<file path="src/rtl/async_fifo_pkg.sv">
// Shared constants and the occupancy encoding for the FIFO read-side framer.
// The occupancy step helper keeps the 2-entry buffer's bookkeeping in one place.
package async_fifo_pkg;

  localparam int DEFAULT_BITS    = 32;
  localparam int DEFAULT_PKT_LEN = 4;

  typedef enum logic [1:0] {
    EMPTY = 2'd0,
    ONE   = 2'd1,
    TWO   = 2'd2
  } occ_t;

  // A simultaneous write and read leaves the occupancy where it was.
  function automatic occ_t occ_step(occ_t occ, logic inc, logic dec);
    occ_t nxt;
    nxt = occ;
    if (inc && !dec) begin
      nxt = (occ == EMPTY) ? ONE : TWO;
    end else if (dec && !inc) begin
      nxt = (occ == TWO) ? ONE : EMPTY;
    end
    return nxt;
  endfunction

endpackage

</file>
<file path="src/rtl/stream_buf2.sv">
// Two-entry circular skid buffer: registered head output, write at tail.
// Overflow and underflow are treated as design errors and asserted against.
module stream_buf2
  import async_fifo_pkg::*;
#(
  parameter int BITS = DEFAULT_BITS
) (
  input  logic            clk,
  input  logic            rst,
  input  logic            wr,
  input  logic [BITS-1:0] wr_data,
  input  logic            rd,
  output logic [BITS-1:0] rd_data,
  output occ_t            occ
);

  logic [BITS-1:0] mem [2];
  logic            head;
  logic            tail;

  always_ff @(posedge clk) begin
    if (rst) begin
      occ  <= EMPTY;
      head <= 1'b0;
      tail <= 1'b0;
    end else begin
      occ <= occ_step(occ, wr, rd);
      if (wr) tail <= ~tail;
      if (rd) head <= ~head;
    end
  end

  // Storage needs no reset: the head is only exposed while occupancy is non-zero.
  always_ff @(posedge clk) begin
    if (wr && !rst) mem[tail] <= wr_data;
  end

  assign rd_data = mem[head];

  overflow_chk: assert property (@(posedge clk) disable iff (rst)
    !(wr && !rd && occ == TWO));

  underflow_chk: assert property (@(posedge clk) disable iff (rst)
    !(rd && occ == EMPTY));

endmodule

</file>
<file path="src/rtl/fifo_read_framer.sv">
// Pops words from an async FIFO read port into a 2-entry buffer and streams
// them out with a valid/ready handshake, marking packet ends and counting packets.
module fifo_read_framer
  import async_fifo_pkg::*;
#(
  parameter int BITS    = DEFAULT_BITS,
  parameter int PKT_LEN = DEFAULT_PKT_LEN
) (
  input  logic            clk,
  input  logic            rst,
  output logic            p_read_en,
  input  logic [BITS-1:0] p_read_data,
  input  logic            p_read_empty,
  output logic            p_out_valid,
  input  logic            p_out_ready,
  output logic [BITS-1:0] p_out_data,
  output logic            p_out_last,
  output logic [15:0]     p_pkt_count
);

  localparam logic [15:0] LAST_IDX = 16'(PKT_LEN - 1);

  occ_t            occ;
  logic [BITS-1:0] head_data;
  logic            inflight;
  logic            rst_q;
  logic            pop_out;
  logic [15:0]     word_cnt;
  logic [2:0]      fill;

  stream_buf2 #(.BITS(BITS)) u_buf (
    .clk     (clk),
    .rst     (rst),
    .wr      (inflight),
    .wr_data (p_read_data),
    .rd      (pop_out),
    .rd_data (head_data),
    .occ     (occ)
  );

  // Pop only if the word it brings is guaranteed a slot once it lands.
  always_comb begin
    p_out_valid = !rst && (occ != EMPTY);
    pop_out     = p_out_valid && p_out_ready;
    p_out_last  = p_out_valid && (word_cnt == LAST_IDX);
    p_out_data  = p_out_valid ? head_data : '0;
    fill        = {1'b0, occ} + {2'b00, inflight} - {2'b00, pop_out};
    p_read_en   = !rst && !rst_q && !p_read_empty && (fill < 3'd2);
  end

  always_ff @(posedge clk) begin
    rst_q <= rst;
  end

  always_ff @(posedge clk) begin
    if (rst) begin
      inflight    <= 1'b0;
      word_cnt    <= '0;
      p_pkt_count <= '0;
    end else begin
      inflight <= p_read_en;
      if (pop_out) begin
        word_cnt <= p_out_last ? 16'd0 : word_cnt + 16'd1;
        if (p_out_last) p_pkt_count <= p_pkt_count + 16'd1;
      end
    end
  end

endmodule

</file>
<file path="config.mk">
export PLATFORM = asap7
export DESIGN_NAME = fifo_read_framer
export DESIGN_NICKNAME = d
export VERILOG_FILES = /design/src/rtl/async_fifo_pkg.sv /design/src/rtl/stream_buf2.sv /design/src/rtl/fifo_read_framer.sv
export SDC_FILE = /design/constraint.sdc
export NUM_CORES = 1
export LEC_CHECK = 0
export ABC_AREA = 1
export BUFFER_PORTS_ARGS = -buffer_cell BUFx2_ASAP7_75t_R
export CORE_MARGIN = 3
export CORE_UTILIZATION = 50
export CORNER = TC
export DETAILED_ROUTE_END_ITERATION = 16
export PLACE_DENSITY = 0.73
export SYNTH_ARGS = -nofsm -noshare
export SYNTH_HDL_FRONTEND = slang
export SYNTH_SLANG_ARGS = --single-unit
</file>
<file path="constraint.sdc">
# times in ps, capacitances in fF
create_clock -name clk -period 310 [get_ports clk]
set_clock_uncertainty 5 [all_clocks]
set_input_delay 31 -clock clk [delete_from_list [all_inputs] [get_ports clk]]
set_output_delay 31 -clock clk [all_outputs]
set_load 2 [all_outputs]
</file>
* Word-level counts from Yosys, hierarchy flattened
Memory sizes are Yosys's and may differ from the RTL's. A register that Yosys moved wholly into a read port is not among the register bits.
Cells that the tools add are included.
W data, S select, Z words.
** Cells by class
- $add $sub $neg :: 4
- $lt $le $gt $ge :: 1
- Eq/ne operators :: 2
- Muxes and demuxes :: 10
- Bitwise operators :: 2
- Reductions and logical operators :: 18
** Operator list (count)
- $add A16 B1 Y16 const B :: 2
- $mux W32 :: 1
- $eq A16 B2 Y1 const B :: 1
- $mux W16 :: 1
- $logic_and A1 B1 Y1 :: 9
- $mux W2 :: 3
- $logic_not A1 Y1 :: 5
- $mux W1 :: 5
- $reduce_bool A2 Y1 :: 2
- $add A2 B1 Y3 :: 1
- $lt A3 B2 Y1 const B :: 1
- $sub A3 B1 Y3 :: 1
- $eq A2 B2 Y1 const B :: 1
- $logic_not A2 Y1 :: 1
- $not A1 Y1 :: 2
- $reduce_and A2 Y1 :: 1
** Word-level totals
- Register bits after elaboration :: 38
- Memory bits (writable) :: 64
- Bits of input ports :: 36
- Output and inout port bits :: 51
- Memories :: 1
** Memories
- u_buf.mem :: depth 2, width 32, read ports 1, clocked after Yosys merged registers in 1, wr ports 1, line stream_buf2.sv:17 : logic [BITS-1:0] mem [2];

* Longest topological paths before layout
Gate-level depths: netlist of the first run.
- Depth after elaboration :: 6
- Depth in mapped cells :: 11
- Mapped depth without buffers :: 8

* By module
A second synthesis of the first run with hierarchy kept.
** Second synthesis, totals
- Cells, all modules :: 646
- Area total of the unflattened synthesis :: 82.479 um^2
** Modules (own cells, without submodules)
- stream_buf2 :: times used 1, cells an instance 337, area each 45.665 um^2, seq. area each 20.120 um^2
- fifo_read_framer :: times used 1, cells an instance 309, area each 36.814 um^2, seq. area each 9.914 um^2

* Worst setup path after synthesis of the first run
Ideal clock, no wire load.
- Kind :: register to register
- Start point :: reg u_buf.occ[1]
- End point :: reg word_cnt[13]
- Library setup time :: 19.8 ps
- Arrival time :: 250.2 ps
- Setup slack :: 35.0 ps
- Stages on the path, launching flop included :: 10
- Path buffers :: 2
- Clock period less this slack :: 275.0 ps
- Path through :: DFFHQNx1 > AOI21x1 > BUFx6f > NAND2x2 > INVx3 > AND3x1 > BUFx3 > NAND2x2 > OA21x2 > NOR2x2
** On the way
- Word-level cells in the longest chain between the ends :: 4
- Elaborated cells between the ends (all ways) :: 5
- Classes of those cells :: mux: 1; reduce/logical: 4
** RTL lines
- from (decl) :: line stream_buf2.sv:14 : output occ_t occ
- from (signal assigned) :: line stream_buf2.sv:27 : occ <= occ_step(occ, wr, rd);
- $reduce_bool A2 Y1 * :: line fifo_read_framer.sv:43 : p_out_valid = !rst && (occ != EMPTY);
- $logic_and A1 B1 Y1 * :: line fifo_read_framer.sv:43
- $logic_and A1 B1 Y1 :: line fifo_read_framer.sv:45 : p_out_last = p_out_valid && (word_cnt == LAST_IDX);
- $mux W16 :: line fifo_read_framer.sv:63 : word_cnt <= p_out_last ? 16'd0 : word_cnt + 16'd1;
- to (signal assigned) :: line fifo_read_framer.sv:63
- to (decl) :: line fifo_read_framer.sv:28 : logic [15:0] word_cnt;
Mark *: on every way between the ends. The rest lies on a longest branch, timed or not.
A chain may end at the register's enable or synchronous reset.

* Final worst setup path of the first run
- Start point :: reg u_buf.occ[1]
- End point :: out p_read_en
** On the way
- Word-level cells in the longest chain between the ends :: 6
- Elaborated cells between the ends (all ways) :: 7
- Classes of those cells :: add/sub: 2; order compare: 1; reduce/logical: 4
** RTL lines
- parallel branches: the longest is 3 deep, another holds $add A2 B1 Y3
- $sub A3 B1 Y3 * :: line fifo_read_framer.sv:47 : fill = {1'b0, occ} + {2'b00, inflight} - {2'b00, pop_out};
- $lt A3 B2 Y1 * :: line fifo_read_framer.sv:48 : p_read_en = !rst && !rst_q && !p_read_empty && (fill < 3'd2);
- $logic_and A1 B1 Y1 * :: line fifo_read_framer.sv:48
- to (decl) :: line fifo_read_framer.sv:11 : output logic p_read_en,
Mark *: on every way between the ends.

==> flow_metrics.env, run 1 <==
export IMPL_ir_worst_vdd_v=0.003296
export IMPL_crit_start="u_buf.occ[1]$_SDFFE_PP0P_"
export IMPL_min_period_ps=313.9
export IMPL_grt_pass1_vias=5375
export IMPL_layout_drive_gt1_share_pct=34.48
export IMPL_path_class="register to output port"
export IMPL_fmax_mhz=3185
export IMPL_seq_area_frac_synth_pct=38.83
export IMPL_dp_hpwl_mm=1.112
export IMPL_synth_avg_cell_area_um2=0.1246
export IMPL_nets=817
export IMPL_dr_wl_m3_um=731
export IMPL_rows=45
export IMPL_netlist_instances=621
export IMPL_synth_seq_cells=103
export IMPL_rsz0062_at_grt="true"
export IMPL_antennaDiodeCount=0
export IMPL_wire_per_inst_um=1.775
export IMPL_dpl_cell_area_um2=85.23
export IMPL_ys_warn_count=1
export IMPL_critPathArrivalTime_ps=278
export IMPL_first_pass_iters=4
export IMPL_vias=5441
export IMPL_core_area_um2=150.2
export IMPL_cts_root_buf="BUFx4"
export IMPL_vias_per_cell=6.211
export IMPL_finalSetupTns_ps=-3.930
export IMPL_synthesis_nets=657
export IMPL_required_ps=274
export IMPL_globalRouteOverflowTotal=0
export IMPL_setup_viol=1
export IMPL_timing_rr_end="p_pkt_count[6]$_SDFFE_PP0P_"
export IMPL_ant_nets=0
export IMPL_start_util_pct=51.48
export IMPL_maxSlewViolCount=0
export IMPL_slew_headroom_pct=66.12
export IMPL_insertion_delay_ps=67
export IMPL_numCtsBuffers=9
export IMPL_fin_ws_ps=-3.930
export IMPL_grt_pass1_wl_mm=2.510
export IMPL_drc=0
export IMPL_die_area_um2=339.9
export IMPL_cts_sinks=103
export IMPL_holdWs_ps=10.07
export IMPL_final_cell_mix="BUFx2 (153), NOR2x1 (120), DFFHQNx1 (102)"
export IMPL_post_route_cell_area_um2=94.45
export IMPL_violations="negative setup slack"
export IMPL_cts_path_max_buffers=2
export IMPL_outcome="finished, violations left"
export IMPL_drt_wl_total_mm=1.555
export IMPL_p_leak_nw=87.84
export IMPL_p_total_mw=0.9351
export IMPL_crit_end="p_read_en"
export IMPL_die_x_um=18.44
export IMPL_post_route_period_util_pct=101.3
export IMPL_finalHoldViolCount=0
export IMPL_gp_congestion=0.5120
export IMPL_worstMarginPinSlew_ps=108.4
export IMPL_chipHeight_um=18.44
export IMPL_reg2reg_slack_ps=13
export IMPL_io_buffers=86
export IMPL_cts_htree_levels=3
export IMPL_grtUsageTotal_pct=5.561
export IMPL_min_path_type="input port to register"
export IMPL_pin_count=87
export IMPL_whs_path_depth=4
export IMPL_power_density_nw_per_um2=9901
export IMPL_yosysUniqueCellTypes=25
export IMPL_synth_area_um2=77.35
export IMPL_clk_pin_slew_ps=31
export IMPL_routed_wl_m4_um=120
export IMPL_m2_length_um=620
export IMPL_path_max_fanout=4
export IMPL_critPathCaptureType="output port"
export IMPL_critPathLaunchType="register"
export IMPL_r2r_start="u_buf.occ[1]$_SDFFE_PP0P_"
export IMPL_grt_max_degree=53
export IMPL_worstRegToRegCells=8
export IMPL_cts_tree="built"
export IMPL_layout_commonest_cell="BUFx2"
export IMPL_fin_util_pct=62.86
export IMPL_drtIter0Drc=82
export IMPL_drv_cap=0
export IMPL_syn2layout_area_growth_pct=22.11
## worst max-delay path: stages, from the launching register on
cell and delay (ps):
DFFHQNx1 62, AOI21x1 23, NAND2x2 23, NOR2x1 18, OAI21x1 15, AND3x1 28, OA21x2 24, BUFx6f 17
## registers in the layout (all words and copies together), names as in the netlist, named ones only
signal       flops
inflight         1
p_pkt_count     16
rst_q            1
u_buf.head       1
u_buf.mem       64
u_buf.occ        2
u_buf.tail       1
word_cnt        16
## layer usage
layer	up-vias	share of wire, %	global-route usage, %
M7	-	0	0
M6	0	0	0
M5	0	5.3	2.379
M4	64	7.7	1.868
M3	216	47	10.67
M2	2857	40	12.19
M1	2304	-	-
## through the flow
step                instances  setup slack, ps
CTS                       865           -4.961
global route              876           -19.35
finish                    876           -3.930
detailed placement        778            16.08
global placement          778            21.36
floorplan                 621            34.96
## layout make-up
| class | instances | area, um2 |
|---|---|---|
| Clock inverter | 2 | 0.1895 |
| Tap cell | 90 | 2.624 |
| Clock buffer | 14 | 1.954 |
| Timing Repair Buffer | 184 | 14.81 |
| Multi-Input combinational cell | 415 | 41.76 |
| Inverter | 68 | 3.062 |
| Fill cell | 814 | 55.80 |
| Sequential cell | 103 | 30.05 |
## cell families (layout without fill, tap and decap cells)
logic type / after synthesis / in the layout / share of synthesized area, %
AND/OR/NAND/NOR: 236 / 236 / 28.29
XOR/XNOR: 10 / 10 / 2.074
flip-flops: 103 / 103 / 38.83
AO/OA/AOI/OAI: 169 / 169 / 23.39
buffers and inverters: 103 / 268 / 7.408
## cell usage after synthesis
cell type / n / area share [%]
NOR3x1: 4 / 0.83
OAI21x1: 62 / 9.3
OA211x2: 1 / 0.15
XOR2x2: 10 / 2.1
NAND2x2: 2 / 0.38
AOI21x1: 28 / 4.2
AND4x1: 7 / 0.92
AOI211x1: 1 / 0.23
NOR2x1: 120 / 14
BUFx6f: 1 / 0.19
BUFx3: 7 / 0.79
OA21x2: 39 / 5.1
DFFHQNx1: 103 / 39
AND5x1: 1 / 0.15
INVx1: 67 / 3.8
BUFx2: 27 / 2.5
OR2x2: 3 / 0.34
AND3x1: 18 / 2.0
NAND2x1: 59 / 6.7
NAND3x1: 8 / 1.7
NOR2x2: 2 / 0.38
AND2x2: 9 / 1.0
OR3x1: 3 / 0.34
INVx3: 1 / 0.094
AO21x1: 38 / 4.3
## power by group
group	internal (mW)	switching (mW)
clock	0.124	0.132
combinational	0.0972	0.0604
sequential	0.476	0.0453
## how the worst min path moves through the flow
stage          slack [ps]           start                        end
2_1_floorplan          15             rst              rst_q$_DFF_P_
3_3_place_gp           47     p_out_ready   word_cnt[2]$_SDFFE_PP0P_
3_5_place_dp           47     p_out_ready   word_cnt[2]$_SDFFE_PP0P_
4_1_cts                 1             rst              rst_q$_DFF_P_
5_1_grt                 5  p_read_data[2]  u_buf.mem[0][2]$_DFFE_PP_
6_report               10  p_read_data[2]  u_buf.mem[0][2]$_DFFE_PP_
## timing repair
item | 4_1_cts | 5_1_grt
gates resized for setup | 11 | 13
hold buffers | 68 | 1
gates cloned | 0 | 2
pin swaps | 1 | 1
endpoints found under the setup margin | 34 | 34
setup buffers | 3 | 8
hold endpoints to repair | 66 | 1
No activity file was read; power rests on OpenSTA's default activity.
==> inputs of run 2 (changes only) <==
--- a/config.mk
+++ b/config.mk
@@ -8,10 +8,9 @@
 export ABC_AREA = 1
 export BUFFER_PORTS_ARGS = -buffer_cell BUFx2_ASAP7_75t_R
 export CORE_MARGIN = 3
-export CORE_UTILIZATION = 50
+export CORE_UTILIZATION = 32
 export CORNER = TC
 export DETAILED_ROUTE_END_ITERATION = 16
-export PLACE_DENSITY = 0.73
 export SYNTH_ARGS = -nofsm -noshare
 export SYNTH_HDL_FRONTEND = slang
 export SYNTH_SLANG_ARGS = --single-unit
==> constraint.sdc (replaced) <==
# times in ps, capacitances in fF
create_clock -name clk -period 260 [get_ports clk]
set_clock_uncertainty 5 [all_clocks]
set_input_delay 26 -clock clk [delete_from_list [all_inputs] [get_ports clk]]
set_output_delay 26 -clock clk [all_outputs]
set_load 2 [all_outputs]
==> run 2 against run 1 <==
Net effect: the run still ends with negative setup slack unresolved; die area is 37% higher; power is 18% higher; worst setup slack worse by 48 ps; clock power grew 13%; largest cell class unchanged; non-clock buffer count is 47 higher; design area up 8.2%; cell count is 7.9% higher.
==> flow_metrics.env, run 2 (same netlist as run 1, synthesis figures left out) <==
export IMPL_cts_htree_levels=3
export IMPL_pin_count=87
export IMPL_top_regs="u_buf.mem x64, p_pkt_count x16, word_cnt x16"
export IMPL_rsz0062_at_grt="true"
export IMPL_r2r_start="u_buf.occ[1]$_SDFFE_PP0P_"
export IMPL_wire_per_inst_um=1.810
export IMPL_worstMarginPinSlew_ps=68.43
export IMPL_numCtsBuffers=9
export IMPL_grt_pass1_vias=5421
export IMPL_min_period_ps=311.8
export IMPL_drc=0
export IMPL_path_max_fanout=4
export IMPL_ant_nets=0
export IMPL_final_cell_mix="BUFx2 (129), NOR2x1 (111), DFFHQNx1 (102)"
export IMPL_reg2reg_slack_ps=-11
export IMPL_whs_path_depth=4
export IMPL_min_path_type="input port to register"
export IMPL_core_area_um2=234.3
export IMPL_fmax_mhz=3207
export IMPL_grt_max_degree=35
export IMPL_dp_slack_ps=0.1555
export IMPL_violations="negative setup slack"
export IMPL_syn2layout_area_growth_pct=32.06
export IMPL_finalHoldViolCount=0
export IMPL_drtIter0Drc=58
export IMPL_fillers=1190
export IMPL_multiInputGateArea_um2=42.85
export IMPL_slowest_stage="DFFHQNx1"
export IMPL_crit_family="simple AND/OR/NAND/NOR gates"
export IMPL_holdWs_ps=4.142
export IMPL_globalRouteOverflowTotal=0
export IMPL_gp_congestion=0.5291
export IMPL_maxSlewViolCount=0
export IMPL_dp_hpwl_mm=1.208
export IMPL_critPathLaunchType="register"
export IMPL_ir_worst_vdd_v=0.003594
export IMPL_cts_sinks=103
export IMPL_io_buffers=86
export IMPL_worstHoldStart="p_read_data[12]"
export IMPL_chipHeight_um=21.55
export IMPL_rows=56
export IMPL_nets=864
export IMPL_drv_cap=0
export IMPL_path_buf_inv=1
export IMPL_antennaDiodeCount=0
export IMPL_start_util_pct=33.01
export IMPL_largest_reg_flops=64
export IMPL_drt_wl_total_mm=1.710
export IMPL_path_class="register to output port"
export IMPL_slew_headroom_pct=78.61
export IMPL_grt_pass1_wl_mm=2.711
export IMPL_first_pass_iters=2
export IMPL_outcome="finished, violations left"
export IMPL_vias=5618
export IMPL_required_ps=229
export IMPL_power_density_nw_per_um2=10810
export IMPL_largest_register="u_buf.mem"
export IMPL_critPathCaptureType="output port"
export IMPL_layout_drive_gt1_share_pct=39.98
export IMPL_post_route_period_util_pct=119.9
export IMPL_register_area_um2=30.05
export IMPL_worstRegToRegCells=10
export IMPL_max_stage_delay_ps=63
export IMPL_fin_ws_ps=-51.79
export IMPL_die_area_um2=464.2
export IMPL_critPathArrivalTime_ps=281
export IMPL_hold_end="u_buf.mem[0][12]$_DFFE_PP_"
export IMPL_cts_root_buf="BUFx4"
export IMPL_insertion_delay_ps=68
export IMPL_setup_viol=59
export IMPL_grtUsageTotal_pct=4.512
export IMPL_die_x_um=21.55
export IMPL_p_leak_nw=105.4
export IMPL_clk_pin_slew_ps=33
export IMPL_cts_tree="built"
export IMPL_vias_per_cell=5.945
export IMPL_timing_rr_end="word_cnt[6]$_SDFFE_PP0P_"
export IMPL_path_cells="AOI21x1, NAND2x2, NOR2x1, OAI21x1, AND3x1, OA21x2, BUFx6f"
export IMPL_cts_path_max_buffers=2
export IMPL_layout_commonest_cell="BUFx2"
[run 2: tightest hold or removal path, delay by kind of cell]
kind,cells,cell delay (ps)
AOI/OAI and AO/OA,1,20
buffers and inverters,3,50
[run 2: metrics by stage]
stage | TNS [ps] | util, % | instance area (um2) | std cells | power [mW]
6_report | -1202 | 43.59 | 102.1 | 945 | 1.104
5_1_grt | -1949 | 43.59 | 102.1 | 945 | 1.141
4_1_cts | -1266 | 42.88 | 100.5 | 933 | 1.107
3_5_place_dp | 0 | 37.78 | 88.53 | 825 | 0.8100
3_3_place_gp | 0 | 37.78 | 88.53 | 825 | 0.8092
2_1_floorplan | -57.89 | - | 77.54 | 621 | 0.7860
[run 2: cell type report]
cell class	count	share of cell area, %
repair buffers	231	20.54
inverters	68	3.012
clock buffers	11	1.442
clock inverters	5	0.4425
well taps	112	3.197
flip-flops and latches	103	29.42
multi-input cells	415	41.95
[run 2: worst max-delay path by stage]
stage,startpoint,end,slack [ps],cells past startpoint
floorplan,u_buf.occ[1]$_SDFFE_PP0P_,word_cnt[13]$_SDFFE_PP0P_,-12,9
global placement,u_buf.occ[1]$_SDFFE_PP0P_,word_cnt[6]$_SDFFE_PP0P_,5,8
detailed placement,u_buf.occ[1]$_SDFFE_PP0P_,word_cnt[6]$_SDFFE_PP0P_,0.2,8
CTS,u_buf.occ[1]$_SDFFE_PP0P_,p_read_en,-55,7
global route,u_buf.occ[1]$_SDFFE_PP0P_,p_read_en,-67,7
finish,u_buf.occ[1]$_SDFFE_PP0P_,p_read_en,-52,7
[run 2: power by group]
part           internal, mW  leakage, nW  switching (mW)
Clock                 0.119         2.46           0.169
Sequential            0.568         23.2          0.0558
Combinational         0.120         79.7          0.0724
Total                 0.806          105           0.298
[run 2: metal layers]
layer  routed length (um)  global-route usage, %  share of wire [%]
M7                      0                      0                  0
M4                    158                  2.316                9.2
M2                    716                  9.968                 42
M5                     57                  1.364                3.3
M3                    777                  8.417                 45
M6                      0                      0                  0
[run 2: timing repair]
| item | in CTS | in global routing |
|---|---|---|
| cloned | 5 | 0 |
| pin swaps | 7 | 14 |
| setup buffers | 19 | 6 |
| gates resized for setup | 76 | 19 |
| hold buffers | 69 | 9 |
| hold endpoints to repair | 86 | 13 |
| setup endpoints to repair | 36 | 58 |
==> inputs of run 3 (changes only) <==
--- a/config.mk
+++ b/config.mk
@@ -6,11 +6,12 @@
 export NUM_CORES = 1
 export LEC_CHECK = 0
 export ABC_AREA = 1
-export BUFFER_PORTS_ARGS = -buffer_cell BUFx2_ASAP7_75t_R
+export BUFFER_PORTS_ARGS = -buffer_cell BUFx3_ASAP7_75t_R
 export CORE_MARGIN = 3
 export CORE_UTILIZATION = 32
 export CORNER = TC
 export DETAILED_ROUTE_END_ITERATION = 16
+export SETUP_SLACK_MARGIN = 10.0
 export SYNTH_ARGS = -nofsm -noshare
 export SYNTH_HDL_FRONTEND = slang
 export SYNTH_SLANG_ARGS = --single-unit
==> run 3 against run 2 <==
Net effect: the flow still finishes with violations (negative setup slack); core utilization rose by 0.28 points; combinational power increased by 6%; hold slack improved by 0.77 ps; maximum frequency rose by 1.9%; power fell by 0.93%; worst setup slack improved by 5.9 ps; cell count rose by 0.21%; non-clock buffer count increased by 2; critical path depth unchanged; clock power decreased by 6.9%; die area unchanged.
==> flow_metrics.env, run 3 (same netlist as run 1, synthesis figures left out) <==
export IMPL_outcome="finished, violations left"
export IMPL_violations="negative setup slack"
export IMPL_max_stage_delay_ps=62
export IMPL_grt_pass1_wl_mm=2.775
export IMPL_core_area_um2=234.3
export IMPL_finalSetupTns_ps=-1558
export IMPL_fin_ws_ps=-45.89
export IMPL_layout_commonest_cell="NOR2x1"
export IMPL_whs_path_depth=4
export IMPL_required_ps=229
export IMPL_drv_cap=0
export IMPL_top_regs="u_buf.mem x64, p_pkt_count x16, word_cnt x16"
export IMPL_globalRouteOverflowTotal=0
export IMPL_reg2reg_slack_ps=-11
export IMPL_slew_headroom_pct=74.62
export IMPL_wire_per_inst_um=1.900
export IMPL_place_inst=819
export IMPL_pin_count=87
export IMPL_largest_register="u_buf.mem"
export IMPL_start_util_pct=33.01
export IMPL_final_cell_mix="NOR2x1 (120), BUFx3 (114), DFFHQNx1 (102)"
export IMPL_first_pass_iters=3
export IMPL_syn2layout_area_growth_pct=32.91
export IMPL_use_m4_pct=2.492
export IMPL_min_period_ps=305.9
export IMPL_holdWs_ps=4.914
export IMPL_critPathLaunchType="register"
export IMPL_dp_hpwl_mm=1.244
export IMPL_layout_drive_gt1_share_pct=39.40
export IMPL_cts_root_buf="BUFx4"
export IMPL_drtIter0Drc=68
export IMPL_cts_htree_levels=3
export IMPL_timing_rr_end="word_cnt[9]$_SDFFE_PP0P_"
export IMPL_p_total_mw=1.093
export IMPL_power_density_nw_per_um2=10640
export IMPL_slowest_stage="DFFHQNx1"
export IMPL_ant_nets=0
export IMPL_die_area_um2=464.2
export IMPL_path_cells="AOI21x1, BUFx3, BUFx12f, BUFx12f, OAI21x1, INVx1, BUFx3"
export IMPL_worstHoldStart="p_read_data[13]"
export IMPL_chipHeight_um=21.55
export IMPL_grt_max_degree=45
export IMPL_drc=0
export IMPL_worstRegToRegCells=10
export IMPL_gp_congestion=0.5067
export IMPL_hold_end="u_buf.mem[0][13]$_DFFE_PP_"
export IMPL_ir_worst_vdd_v=0.004342
export IMPL_largest_reg_flops=64
export IMPL_die_x_um=21.55
export IMPL_rsz0062_at_grt="true"
export IMPL_dp_slack_ps=4.707
export IMPL_p_leak_nw=104.7
export IMPL_fmax_mhz=3269
export IMPL_numCtsBuffers=9
export IMPL_clk_pin_slew_ps=32
export IMPL_cts_path_max_buffers=2
export IMPL_rows=56
export IMPL_nets=866
export IMPL_setup_viol=59
export IMPL_grt_pass1_vias=5548
export IMPL_r2r_start="u_buf.occ[1]$_SDFFE_PP0P_"
export IMPL_critPathCaptureType="output port"
export IMPL_maxSlewViolCount=0
export IMPL_finalHoldViolCount=0
export IMPL_cts_tree="built"
export IMPL_antennaDiodeCount=0
export IMPL_path_class="register to output port"
export IMPL_vias=5780
export IMPL_drt_wl_total_mm=1.799
export IMPL_vias_per_cell=6.103
export IMPL_cts_sinks=103
export IMPL_worstMarginPinSlew_ps=81.23
export IMPL_grt_busiest_layer="M2"
export IMPL_min_path_type="input port to register"
export IMPL_insertion_delay_ps=69
export IMPL_use_m3_pct=8.928
export IMPL_post_route_period_util_pct=117.6
export IMPL_use_m2_pct=9.756
export IMPL_critPathArrivalTime_ps=275
export IMPL_path_max_fanout=8
export IMPL_fin_cells=947
export IMPL_io_buffers=86
export IMPL_grtUsageTotal_pct=4.620
export IMPL_fillers=1123
run 3: cell count changes in the layout (fill, tap and decap cells not counted), sizes merged:
cell     change
BUF          +3
INV          -3
CKINVDC      +2
run 3: layout make-up:
class	instances	area [um2]	share of cell area, %
sequential	103	30.05	29.23
tap	112	3.266	3.177
clock buffer	12	1.312	1.276
clock inverter	4	0.8456	0.8226
inverter	68	3.062	2.978
timing repair buffer	233	21.56	20.98
multi-input combinational	415	42.70	41.54
run 3: routing by layer:
| metal | wire (um) | up-vias | share of wire [%] |
|---|---|---|---|
| M7 | 0 | - | 0 |
| M6 | 0 | 0 | 0 |
| M5 | 75 | 0 | 4.2 |
| M4 | 172 | 55 | 9.6 |
| M3 | 839 | 222 | 47 |
| M2 | 712 | 3104 | 40 |
| M1 | - | 2399 | - |
run 3: through the flow:
step                area (um2)  util [%]
floorplan                77.71         -
global placement         88.97     37.97
detailed placement       88.97     37.97
CTS                      98.93     42.22
global route             102.8     43.87
finish                   102.8     43.87
run 3: how the worst max path moves through the flow:
stage                                           end  slack, ps                      start
after floorplan           word_cnt[13]$_SDFFE_PP0P_        -12  u_buf.occ[1]$_SDFFE_PP0P_
after global placement    word_cnt[12]$_SDFFE_PP0P_          9  u_buf.occ[1]$_SDFFE_PP0P_
after detailed placement  word_cnt[13]$_SDFFE_PP0P_          5  u_buf.occ[1]$_SDFFE_PP0P_
after CTS                                 p_read_en        -50  u_buf.occ[0]$_SDFFE_PP0P_
after global routing                      p_read_en        -61  u_buf.occ[0]$_SDFFE_PP0P_
final                                 p_out_data[1]        -46  u_buf.occ[1]$_SDFFE_PP0P_
run 3: what timing repair did:
action / 4_1_cts / 5_1_grt
hold buffers: 75 / 18
cloned: 4 / 2
pin swaps: 5 / 21
gates resized for setup: 27 / 31
setup buffers: 5 / 8
endpoints found under the setup margin: 42 / 65
hold endpoints to repair: 86 / 25
run 3: power by group:
part	internal [mW]	switching, mW
sequential	0.568	0.0541
clock	0.100	0.167
combinational	0.129	0.0756
total	0.796	0.297
run 3: worst max-delay path: cells and delay by family (launching register included):
kind | cells | cell delay, ps
compound gates | 2 | 36
flops | 1 | 62
buf+inv | 5 | 102
